<file path="src/rtl/weighted_burst_arbiter.sv">
// Per-slave burst arbiter for the crossbar forward path: weighted round-robin or fixed priority.
// The grant is registered and held for a whole burst; beat_accept strobes each transferred beat.
module weighted_burst_arbiter #(
    parameter int unsigned masters           = 4,
    parameter int unsigned slaves            = 4,
    parameter int unsigned i_am_slave_number = 0,
    parameter int unsigned weight_w          = 4,
    parameter bit          rr_mode           = 1'b1
) (
    input  logic                              ACLK,
    input  logic                              ARESET,
    input  logic [masters-1:0]                master_fifo_empty,
    input  logic [masters*$clog2(slaves)-1:0] master_slave_dest,
    input  logic [masters-1:0]                master_last,
    input  logic [masters*weight_w-1:0]       master_weight,
    input  logic                              slave_fifo_full,
    output logic                              grant_valid,
    output logic [$clog2(masters)-1:0]        grant_master_number,
    output logic [masters-1:0]                grant_onehot,
    output logic                              beat_accept
);

    localparam int unsigned DW = $clog2(slaves);
    localparam int unsigned MW = $clog2(masters);

    typedef enum logic {StIdle, StLocked} state_e;

    state_e              r_state;
    logic [MW-1:0]       r_holder;
    logic [MW-1:0]       r_ptr;
    logic [weight_w-1:0] r_credit;
    logic [masters-1:0]  r_onehot;

    logic [masters-1:0]  w_req;
    logic                w_keep;
    logic                w_forfeit;
    logic [MW-1:0]       w_start;
    logic                w_found;
    logic [MW-1:0]       w_pick;
    logic [weight_w-1:0] w_pick_weight;
    logic [weight_w-1:0] w_new_credit;
    logic [weight_w-1:0] w_credit_dec;
    logic [masters-1:0]  w_pick_oh;
    logic [masters-1:0]  w_holder_oh;

    function automatic logic [MW-1:0] wrap_inc(input logic [MW-1:0] x);
        return (x == MW'(masters - 1)) ? '0 : x + 1'b1;
    endfunction

    always_comb begin
        w_req = '0;
        for (int unsigned i = 0; i < masters; i++) begin
            w_req[i] = ~master_fifo_empty[i]
                     & (master_slave_dest[i*DW +: DW] == DW'(i_am_slave_number));
        end
    end

    assign w_keep    = (r_credit != '0) & w_req[r_holder];
    // A holder with credit left but nothing queued gives up its turn to the next index.
    assign w_forfeit = (r_credit != '0) & ~w_req[r_holder] & (|w_req);
    assign w_start   = w_forfeit ? wrap_inc(r_holder) : r_ptr;

    always_comb begin
        int unsigned idx;
        idx           = 0;
        w_found       = 1'b0;
        w_pick        = '0;
        w_pick_weight = '0;
        w_pick_oh     = '0;
        w_holder_oh   = '0;
        for (int unsigned k = 0; k < masters; k++) begin
            idx = 32'(w_start) + k;
            if (idx >= masters) idx = idx - masters;
            if (!w_found && w_req[MW'(idx)]) begin
                w_found = 1'b1;
                w_pick  = MW'(idx);
            end
        end
        for (int unsigned i = 0; i < masters; i++) begin
            if (MW'(i) == w_pick) begin
                w_pick_weight = master_weight[i*weight_w +: weight_w];
                w_pick_oh[i]  = 1'b1;
            end
            if (MW'(i) == r_holder) w_holder_oh[i] = 1'b1;
        end
    end

    assign w_new_credit = (!rr_mode || w_pick_weight == '0) ? weight_w'(1) : w_pick_weight;
    assign w_credit_dec = r_credit - 1'b1;

    assign beat_accept = (r_state == StLocked) & ~slave_fifo_full & ~master_fifo_empty[r_holder];

    always_ff @(posedge ACLK or posedge ARESET) begin
        if (ARESET) begin
            r_state  <= StIdle;
            r_holder <= '0;
            r_ptr    <= '0;
            r_credit <= '0;
            r_onehot <= '0;
        end else begin
            unique case (r_state)
                StIdle: begin
                    if (w_keep) begin
                        r_state  <= StLocked;
                        r_onehot <= w_holder_oh;
                    end else if (w_found) begin
                        r_state  <= StLocked;
                        r_holder <= w_pick;
                        r_credit <= w_new_credit;
                        r_onehot <= w_pick_oh;
                        if (w_forfeit && rr_mode) r_ptr <= w_start;
                    end
                end
                StLocked: begin
                    if (beat_accept && master_last[r_holder]) begin
                        r_state  <= StIdle;
                        r_onehot <= '0;
                        r_credit <= w_credit_dec;
                        if (w_credit_dec == '0) r_ptr <= rr_mode ? wrap_inc(r_holder) : '0;
                    end
                end
                default: r_state <= StIdle;
            endcase
        end
    end

    assign grant_valid         = (r_state == StLocked);
    assign grant_master_number = r_holder;
    assign grant_onehot        = r_onehot;

endmodule

</file>
<file path="config.mk">
export PLATFORM = asap7
export DESIGN_NAME = weighted_burst_arbiter
export DESIGN_NICKNAME = d
export VERILOG_FILES = /design/src/rtl/weighted_burst_arbiter.sv
export SDC_FILE = /design/constraint.sdc
export NUM_CORES = 1
export LEC_CHECK = 0
export ABC_AREA = 1
export ABC_CLOCK_PERIOD_IN_PS = 1130
export BUFFER_PORTS_ARGS = -buffer_cell BUFx4_ASAP7_75t_R
export CAP_MARGIN = 10
export CELL_PAD_IN_SITES_DETAIL_PLACEMENT = 1
export CELL_PAD_IN_SITES_GLOBAL_PLACEMENT = 2
export CORE_ASPECT_RATIO = 0.7
export CORE_UTILIZATION = 38
export CORNER = BC
export DETAILED_ROUTE_END_ITERATION = 7
export MAX_ROUTING_LAYER = M5
export PLACE_DENSITY = 0.94
export SYNTH_ARGS = -nofsm -noshare
export SYNTH_HDL_FRONTEND = slang
export SYNTH_SLANG_ARGS = --single-unit
</file>
<file path="constraint.sdc">
# times in ps, capacitances in fF
create_clock -name ACLK -period 1130 [get_ports ACLK]
set_clock_uncertainty 5 [all_clocks]
set_input_delay 226 -clock ACLK [delete_from_list [all_inputs] [get_ports ACLK]]
set_output_delay 226 -clock ACLK [all_outputs]
set_load 5 [all_outputs]
</file>
After elaboration in Yosys (flattened, before gate mapping):

Index checks and enable logic that the tools add are counted.

* $add $sub $neg: 9
* order comparisons: 9
* eq/ne operators: 13
* mux-type cells: 59
* bitwise logic cells: 18
* reductions and logical operators: 21

Operators by type and width (count)
* 4-bit 2-to-1 mux: 11
* 2-bit 2-to-1 mux: 15
* 1-bit 2-to-1 mux: 22
* 4-bit case mux with 2 select lines: 2
* 2-bit by 3-bit less-than comparator with 1-bit output, second input constant: 5
* 1-bit binary-select mux with 2-bit select: 7
* 2-bit zero test: 6
* 1-bit AND: 9
* 3-bit >= comparator, second input constant: 3
* 1-bit NOT: 9
* 2-bit == test, first input constant: 4
* 4-bit zero test: 2
* 2-bit by 1-bit subtractor with 2-bit output, second input constant: 4
* 2-bit by 2-bit adder with 3-bit output, second input constant: 2
* 2-bit inequality test, second input constant: 3
* 3-bit AND reduction: 2
* 5-bit AND reduction: 1
* 1-bit by 2-bit == test with 1-bit output, first input constant: 2
* 1-bit logical AND: 4
* 2-bit by 1-bit inequality test with 1-bit output, second input constant: 2
* 2-bit case mux with 2 select lines: 1
* 4-bit nonzero test: 1
* 4-bit OR reduction: 1
* 4-bit by 1-bit subtractor with 4-bit output, second input constant: 1
* other kinds (8): 10

* register bits after elaboration: 13
* bits of input ports: 35
* output and inout port bits: 8
* word-level logic and storage cells: 134

Logic depth before layout (Yosys ltp):

Gate-level depths: netlist of the first run.

* depth after elaboration: 32
* gate-level depth with buffers: 21
* mapped depth without buffers: 20

Worst setup path after synthesis of the first run:

OpenSTA, ideal clock, no wires.

* kind: input port to flip-flop
* start point: in master_fifo_empty[3]
* end point: reg r_credit[3]
* setup time: 15.3 ps
* arrival: 538.8 ps
* required time: 1109.7 ps
* setup slack: 570.9 ps
* stages on the path: 17
* buffers on the path: 0
* cell sequence: NOR3x1 NOR2x1 INVx1 OAI21x1 OAI21x1 NAND2x2 XOR2x2 NOR2x2 OAI21x1 INVx2 NAND2x1 AOI21x1 NAND2x2 OR2x2 OAI21x1 AO21x1 OAI21x1

* longest elaborated chain between the ends: 32
* elaborated cells on any way between the ends: 69

RTL lines
* start, declared: RTL line 12 `input logic [masters-1:0] master_fifo_empty,`
* branches (longest 32 deep; another with 2-bit by 1-bit adder with 3-bit output)
* end signal, assigned: RTL line 109 `r_credit <= w_new_credit;`
* end signal, assigned: RTL line 118 `r_credit <= w_credit_dec;`
* end, declared: RTL line 31 `logic [weight_w-1:0] r_credit;`

Parallel ways; which one is timed is not known. The select of a mux whose other input is x is not followed.
A chain may end at the register's enable or synchronous reset.

Worst setup path after layout of the first run:

Same ends and word-level chain as after synthesis.

==> metrics.txt, run 1 <==
leakage=~20 nW; Final ANT Viol Nets=0; CTS Buffer Depth=2; cts hold-fix bufs=0; Nets=343; I/O Pins=43; largest net degree at the start of global routing=14; MaxCap Viol Count=0; Yosys reg bits=13; post-synthesis adder-cell area fraction=0; placed wire-length estimate=between 600 and 700 um; largest family of logic cells by synthesized area=simple AND/OR/NAND/NOR gates; Final setup viols=0; placed cell area=around 35 um^2; Top FF cell, synth=DFFASRHQNx1; sequential area share after synthesis=0.167; core area=73.5 um^2; design area=35.5 um^2; Finished Layout Cells=359; post-DR wirelength/cell=between 1.5 and 2 um; CTS sink count=13; Hold Crit Class=reg -> reg; clock buffer count from CTS=3; endpoints failing hold=0; Ys Warns=1; layout cell share with drive strength beyond 1=0.280; Placer Congestion=about 0.6; FP Rows=26; H-tree depth=1; drt first pass iters=3; Req. time, crit path=1143 ps; Yosys cell types=32; Filler cells=526; Clock Latency Late Sink=roughly 31 ps; CP Class=in -> reg; Initial Utilization=0.401; Die ar.=117 um^2; first-pass GRT wire length=approximately 1100 um; cell count after synthesis=252; maximum vdd ir drop=2.56 mV; Detailed Route Iter0 Violations=70; Post-Syn Area=around 29 um^2; simple-gate portion of the synthesized area=0.411; PnR Total Power=roughly 340 uW; Post-Syn Area per Cell=0.117 um^2; relative slew slack=0.696; CP Max Fanout=9; cell area power density=9710 mW/mm^2; dpl cells=355; CTS root buf=BUFx2; post-synth top area share=0.167; area grow syn2layout=20.5%; Post-CTS Resized=0; total track usage=0.0990; Slew Limit Fails=0; multi-input logic area=21.7 um^2; TritonCTS clock tree=done; Synth area leaders=DFFASRHQNx1, AOI21x1, OAI21x1; nature of the critical path startpoint=input pin; post-synthesis xor/xnor area fraction=0.0163; diodes inserted=0; DRC viols=0; area fraction in compound gates after synthesis=0.310; Post-CTS Setup Bufs=0; Die Ht=9.37 um; unrepaired setup endpoints after global routing=no; Final period util=0.508; Final TNS setup=0 ps; Worst EP arrival=587 ps; element type at the critical path end=flip-flop; I/O Buffers=42; register area=4.93 um^2; via count=2327; Util after Layout=0.483; Routed WL=709 um; Final Critical Period=574 ps; Die Wd=12.5 um; maximum clock frequency=~1700 MHz; FFs w/ async S/R, synth=1.00; vias per cell=6.48; actual slew at the worst max-slew pin=97.4 ps; vias in the first global route=about 2200; status=finished, final reports clean; Clock transition at path regs=18 ps; area leader, netlist=DFFASRHQNx1; gr ovfl total=0
-- per-layer routing --
metal	vias up	GRT usage	wire (um)	part of all wire
M5	0	0.0111	12	0.017
M7	-	-	0	0
M4	16	0.0273	68	0.096
M2	1274	0.203	328	0.46
M3	109	0.131	300	0.42
M1	928	-	-	-
M6	0	-	0	0
-- worst max-delay path: stages --
cell     delay, ps
BUFx4           17
NOR3x1          19
NOR2x1          18
INVx1           10
OAI21x1         21
OAI21x1         36
NAND2x2         31
XOR2x2          41
NOR2x2           9
OAI21x1         24
INVx2           11
NAND2x1         12
AOI21x1         27
NAND2x2         22
OR2x2           19
OAI21x1         10
AO21x1          19
OAI21x1          6
-- registers in the layout, summed over array words and instances, names as in the netlist --
signal	count
grant_onehot	4
r_credit	4
grant_master_number	2
r_ptr	2
grant_valid	1
-- logic make-up after synthesis --
logic type | Yosys count
simple gates | 108
compound gates | 81
buf+inv | 46
flops | 13
xor+xnor | 3
other cells | 1
-- per-stage QoR --
stage | hold slack [ps] | setup slack [ps]
6_report | 35.5 | 556
3_3_place_gp | 35.3 | 533
2_1_floorplan | 33.8 | 571
4_1_cts | 35.5 | 558
3_5_place_dp | 35.4 | 525
5_1_grt | 37.8 | 542
-- placed cells by master (no fill, tap or decap), types with 7 or more instances in the layout --
master and instances:
TIEHIx1 13, BUFx4 42, NAND2x2 13, OAI21x1 26, NAND2x1 31, NOR2x1 28
AO21x1 14, NOR3x1 7, INVx1 37, DFFASRHQNx1 13, AOI21x1 28, NAND3x1 9
-- path summary, 6_finish.rpt --
path | startpoint | endpoint | slack, ps | cells after the start
worst max-delay path | master_fifo_empty[3] | r_credit[3] | 556 | 18
worst min-delay path | r_credit[3] | r_credit[3] | 36 | 1
worst max register to register | grant_master_number[0] | r_credit[3] | 681 | 19
worst min register to register | r_credit[3] | r_credit[3] | 36 | 1
max in group asynchronous | ARESET | r_credit[0] | 893 | 2
min in group asynchronous | ARESET | r_ptr[1] | 211 | 2
-- Yosys cell counts (all sizes together), types with 6 or more instances --
| cell | n |
|---|---|
| DFFASRHQN | 13 |
| NAND2 | 44 |
| NOR2 | 33 |
| AO21 | 14 |
| OAI21 | 26 |
| INV | 43 |
| NOR3 | 8 |
| AO32 | 6 |
| AOI21 | 28 |
| NAND3 | 10 |
| AND2 | 6 |
-- where the power goes --
part / total (mW) / internal [mW] / switching [mW]
sequential: 0.0406 / 0.0285 / 0.0121
combinational: 0.294 / 0.102 / 0.192
clock: 0.0105 / 0.00471 / 0.00576
total: 0.345 / 0.135 / 0.210
-- layout make-up --
class / instances / area share
multi-input cells: 192 / 0.612
flip-flops and latches: 13 / 0.139
repair buffers: 42 / 0.121
inverters: 43 / 0.0616
well taps: 52 / 0.0427
tie cells: 13 / 0.0160
clock buffers: 4 / 0.00821
No activity file was read; power rests on OpenSTA's default activity.
==> run 2: changes to the inputs <==
==> config.mk (replaced) <==
export PLATFORM = asap7
export DESIGN_NAME = weighted_burst_arbiter
export DESIGN_NICKNAME = d
export VERILOG_FILES = /design/src/rtl/weighted_burst_arbiter.sv
export SDC_FILE = /design/constraint.sdc
export NUM_CORES = 1
export LEC_CHECK = 0
export ABC_AREA = 0
export ABC_CLOCK_PERIOD_IN_PS = 480
export BUFFER_PORTS_ARGS = -buffer_cell BUFx4_ASAP7_75t_R
export CAP_MARGIN = 10
export CELL_PAD_IN_SITES_DETAIL_PLACEMENT = 1
export CELL_PAD_IN_SITES_GLOBAL_PLACEMENT = 2
export CORE_ASPECT_RATIO = 0.7
export CORE_UTILIZATION = 30
export CORNER = BC
export DETAILED_ROUTE_END_ITERATION = 7
export MAX_ROUTING_LAYER = M5
export PLACE_DENSITY = 0.84
export SYNTH_ARGS = -nofsm -noshare
export SYNTH_HDL_FRONTEND = slang
export SYNTH_SLANG_ARGS = --single-unit
==> constraint.sdc (replaced) <==
# times in ps, capacitances in fF
create_clock -name ACLK -period 480 [get_ports ACLK]
set_clock_uncertainty 5 [all_clocks]
set_input_delay 96 -clock ACLK [delete_from_list [all_inputs] [get_ports ACLK]]
set_output_delay 96 -clock ACLK [all_outputs]
set_load 5 [all_outputs]
==> run 2 against run 1 <==
Net effect: first-iteration DRC count is 24% lower; largest power group unchanged; clock power increased to 3.6 times the previous value; clock-buffer cell count unchanged; critical endpoint is now r_credit[0]; register-to-register slack lost 550 ps; sequential power grew to 2.5 times the previous value.
==> metrics.txt, run 2 <==
Die Ht=around 9.1 um; Hold Crit Class=reg -> reg; MaxCap Viol Count=0; leakage=15.1 nW; vias in the first global route=around 1700; RR Endpoint=r_credit[0]; CP Max Fanout=13; Finished Layout Cells=274; H-tree depth=1; Clock transition at path regs=21 ps; fin worst setup slack=136 ps; area leader, netlist=DFFASRHQNx1; FFs w/ async S/R, synth=1.00; clock buffer count from CTS=3; WL M2=283 um; Top FF cell, synth=DFFASRHQNx1; most frequent cells in the layout=BUFx4, AO21x1, INVx1, OR3x1; Place WS=107 ps; dpl cells=270; cell count after synthesis=around 170; Yosys reg bits=13; CTS Buffer Depth=2; Util after Layout=0.403; Post-CTS Resized=0; CTS root buf=BUFx2; maximum clock frequency=2910 MHz; Final TNS setup=0 ps; area grow syn2layout=27.6%; gr ovfl total=0; nature of the critical path startpoint=flip-flop; via count=1897; PnR Total Power=just under 400 uW; crit path from=grant_master_number[0]; actual slew at the worst max-slew pin=86.8 ps; Reg2Reg Setup Slack=136 ps; CTS sink count=13; cell area power density=14400 mW/mm^2; post-DR wirelength/cell=2.07 um; Synth area leaders=DFFASRHQNx1, AO21x1, OAI21x1; Post-Syn Area=21.4 um^2; Synth top cells by count=AO21x1, INVx1, OR3x1; layout cell share with drive strength beyond 1=0.402; Slew Limit Fails=0; Detailed Route Iter0 Violations=53; Nets=260; sequential area share after synthesis=0.230; I/O Pins=43; element type at the critical path end=flip-flop; Worst EP arrival=359 ps; commonest non-fill, non-tap cell in the layout=BUFx4; endpoints failing hold=0; placed wire-length estimate=464 um; largest net degree at the start of global routing=14; status=finished, final reports clean; total track usage=0.0854; vias per cell=6.92; Die ar.=110 um^2; Post-CTS Setup Bufs=0; Yosys cell types=35; worst hold stages=1; design area=27.4 um^2; core area=67.8 um^2; placed cell area=26.9 um^2; relative slew slack=0.729; launch point of the worst reg-to-reg path=grant_master_number[0]; cts hold-fix bufs=0; Routed WL=around 570 um; Register-to-Register Path Depth=9; DRC viols=0; count leader, synth=AO21x1; M3 wire length=227 um; Final setup viols=0; Initial Utilization=0.316; drt first pass iters=2; CP Class=reg -> reg; diodes inserted=0; unrepaired setup endpoints after global routing=no; TritonCTS clock tree=done; I/O Buffers=42; first-pass GRT wire length=roughly 910 um; post-synth top area share=0.230; crit path to=r_credit[0]; maximum vdd ir drop=2.07 mV; Final Critical Period=approximately 340 ps; M4 Routed Length=50 um; Post-Syn Area per Cell=~0.12 um^2; Clock Latency Late Sink=about 33 ps; hold slack=roughly 33 ps; Req. time, crit path=~500 ps; Placer Congestion=0.603; Ys Warns=1; Die Wd=approximately 12 um; FP Rows=25; Final ANT Viol Nets=0; Final period util=0.717
run 2: logic make-up after synthesis:
family | Yosys count | synth area share
compound gates | 77 | 0.437
other cells | 1 | 0.00204
simple gates | 58 | 0.251
buf+inv | 24 | 0.0721
flops | 13 | 0.230
xor+xnor | 1 | 0.00748
run 2: routing by layer:
metal / track usage / share of wire / vias up
M1: - / - / 740
M2: 0.182 / 0.50 / 1029
M3: 0.106 / 0.40 / 120
M4: 0.0223 / 0.088 / 8
M5: 0.00758 / 0.011 / 0
M6: - / 0 / 0
M7: - / 0 / -
run 2: worst max-delay path, stage by stage, from the launching register on:
cell and delay [ps]:
DFFASRHQNx1 77, OR4x1 36, OA211x2 34, OAI21x1 27, AOI221x1 30, OAI21x1 39
OR3x1 19, AO32x1 20, OA211x2 21, AO211x2 20
run 2: layout make-up:
class	instances	area [um^2]
inverters	16	0.744
clock buffers	4	0.452
repair buffers	42	4.29
multi-input cells	136	14.9
flip-flops and latches	13	4.93
tie cells	13	0.569
well taps	50	1.46
fillers	449	40.4
run 2: worst min-delay path by stage:
stage	to	startpoint	slack, ps
6_report	grant_onehot[1]	grant_onehot[1]	33
5_1_grt	grant_onehot[1]	grant_onehot[1]	34
4_1_cts	grant_onehot[1]	grant_onehot[1]	33
3_5_place_dp	grant_onehot[1]	grant_onehot[1]	33
3_3_place_gp	grant_onehot[1]	grant_onehot[1]	33
2_1_floorplan	grant_onehot[2]	grant_onehot[2]	32
run 2: where the power goes:
group          internal, mW  total [mW]  switching (mW)
clock                0.0224      0.0381          0.0157
combinational         0.119       0.251           0.132
sequential           0.0658       0.103          0.0374
total                 0.208       0.393           0.185
==> run 3: changes to the inputs <==
--- a/config.mk
+++ b/config.mk
@@ -6,7 +6,7 @@
 export NUM_CORES = 1
 export LEC_CHECK = 0
 export ABC_AREA = 0
-export ABC_CLOCK_PERIOD_IN_PS = 480
+export ABC_CLOCK_PERIOD_IN_PS = 280
 export BUFFER_PORTS_ARGS = -buffer_cell BUFx4_ASAP7_75t_R
 export CAP_MARGIN = 10
 export CELL_PAD_IN_SITES_DETAIL_PLACEMENT = 1
==> constraint.sdc (replaced) <==
# times in ps, capacitances in fF
create_clock -name ACLK -period 280 [get_ports ACLK]
set_clock_uncertainty 5 [all_clocks]
set_input_delay 56 -clock ACLK [delete_from_list [all_inputs] [get_ports ACLK]]
set_output_delay 56 -clock ACLK [all_outputs]
set_load 5 [all_outputs]
==> run 3 against run 2 <==
Net effect: the flow now finishes with violations (setup timing); global-route usage grew 0.41 points; maximum frequency rose by 16%; flip-flop and latch count is the same; power increased by 99%; design area grew 16%; largest power group unchanged.
==> metrics.txt, run 3 (synthesized netlist as in run 2, its figures left out) <==
status=complete, but fails checks; failing checks=setup timing; M4 Routed Length=40 um; M3 wire length=between 200 and 300 um; leakage=a little under 20 nW; most frequent cells in the layout=BUFx4, BUFx3, AO21x1, INVx1, OR3x1; Clock transition at path regs=roughly 19 ps; Final ANT Viol Nets=0; cts hold-fix bufs=0; design area=31.8 um^2; post-DR wirelength/cell=~1.9 um; Detailed Route Iter0 Violations=38; Worst EP arrival=between 300 and 400 ps; vias per cell=6.71; Final setup viols=7; placed cell area=30.4 um^2; clock buffer count from CTS=3; element type at the critical path end=flip-flop; I/O Buffers=42; sequential fraction of design power=0.186; Slowest-stage cell, CP=DFFASRHQNx1; relative slew slack=0.732; vias in the first global route=between 2000 and 2500; CP Max Fanout=6; maximum clock frequency=~3400 MHz; gr ovfl total=0; CP max stage delay=between 50 and 60 ps; HP Start=grant_onehot[2]; nature of the critical path startpoint=flip-flop; core area=between 60 and 70 um^2; Final TNS setup=-56.9 ps; Hold Crit Class=reg -> reg; cell area power density=between 20000 and 25000 mW/mm^2; diodes inserted=0; Initial Utilization=0.316; layout cell share with drive strength beyond 1=0.502; Die ar.=about 110 um^2; drt first pass iters=3; Die Ht=slightly above 9 um; I/O Pins=43; Routed WL=609 um; actual slew at the worst max-slew pin=around 86 ps; FP Rows=25; DRC viols=0; via count=2141; Clock Latency Late Sink=31 ps; crit path from=grant_master_number[0]; clock power share=0.055; first-pass GRT wire length=977 um; Final Critical Period=296 ps; fin worst setup slack=-15.9 ps; placed wire-length estimate=503 um; Top delay family on crit path=compound AO/OA/AOI/OAI gates; Req. time, crit path=293 ps; Slew Limit Fails=0; TritonCTS clock tree=done; Placer Congestion=about 0.63; WL M2=between 200 and 300 um; H-tree depth=1; CP Class=reg -> reg; worst-path cell chain=OR4x1 > OA211x2 > OAI21x1 > AOI221x1 > OA21x2 > AO21x1 > AOI211x1 > OA211x2 > AO211x2; CTS sink count=13; Cell Int Power=433 uW; Final period util=1.06; endpoints failing hold=0; NetSw=350 uW; CTS Buffer Depth=2; CTS root buf=BUFx2; Logic pwr share=0.759; maximum vdd ir drop=between 5 and 6 mV; unrepaired setup endpoints after global routing=yes; Die Wd=12.1 um; worst path bufs/invs=0; largest net degree at the start of global routing=14; switching fraction of total power=0.447; Filler cells=485; MaxCap Viol Count=0; commonest non-fill, non-tap cell in the layout=BUFx4; Nets=305; launch point of the worst reg-to-reg path=grant_master_number[0]; CP dominant cell by count=OA211x2; total track usage=0.0894; area grow syn2layout=48.2%
run 3: area by class of cell:
cell class / instances / area (um^2) / area share
inverter: 16 / 0.744 / 0.0234
sequential: 13 / 4.93 / 0.155
tie: 13 / 0.569 / 0.0179
tap: 50 / 1.46 / 0.0459
multi-input combinational: 137 / 15.2 / 0.480
clock buffer: 4 / 0.292 / 0.00918
timing repair buffer: 86 / 8.54 / 0.269
run 3: metal layers:
metal / track usage / vias up / part of all wire
M2: 0.178 / 1177 / 0.46
M7: - / - / 0
M3: 0.127 / 104 / 0.44
M4: 0.0129 / 27 / 0.066
M5: 0.0144 / 0 / 0.034
M1: - / 833 / -
M6: - / 0 / 0
run 3: worst reg2reg max path, stage by stage (launching register included):
cell         delay, ps
DFFASRHQNx1         54
OR4x1               28
OA211x2             33
OAI21x1             22
AOI221x1            28
OA21x2              34
AO21x1              22
AOI211x1            14
OA211x2             23
AO211x2             20
run 3: per-stage QoR:
stage | setup slack (ps) | hold WS [ps] | utilization | instances | power (mW)
after floorplan | -17.8 | 31.8 | - | 186 | 0.555
after global placement | -32.5 | 33.1 | 0.448 | 306 | 0.698
after detailed placement | -36.6 | 33.2 | 0.448 | 306 | 0.701
after CTS | -14.7 | 33.4 | 0.466 | 317 | 0.777
after global routing | -21.8 | 34.2 | 0.469 | 319 | 0.811
final | -15.9 | 32.9 | 0.469 | 319 | 0.783
run 3: power by group through the flow:
stage                     combinational, mW  clock [mW]  sequential, mW
after CTS                             0.588      0.0436           0.145
final                                 0.594      0.0432           0.145
after global routing                  0.618      0.0457           0.147
after global placement                0.551           0           0.147
after detailed placement              0.553           0           0.147
after floorplan                       0.410           0           0.145
run 3: worst paths after layout:
path                                     endpoint  slack, ps  cells after the start
max in group asynchronous  grant_master_number[1]        213                      2
max reg2reg                           r_credit[0]        -16                      9
max                                   r_credit[0]        -16                      9
min                               grant_onehot[2]         33                      1
min reg2reg                       grant_onehot[2]         33                      1
min in group asynchronous         grant_onehot[1]         42                      2
run 3: repair_timing:
action / in CTS / in global routing
cloned: 1 / 0
pin swaps: 17 / 9
endpoints found under the setup margin: 8 / 8
gates resized for setup: 5 / 0
setup buffers: 6 / 2
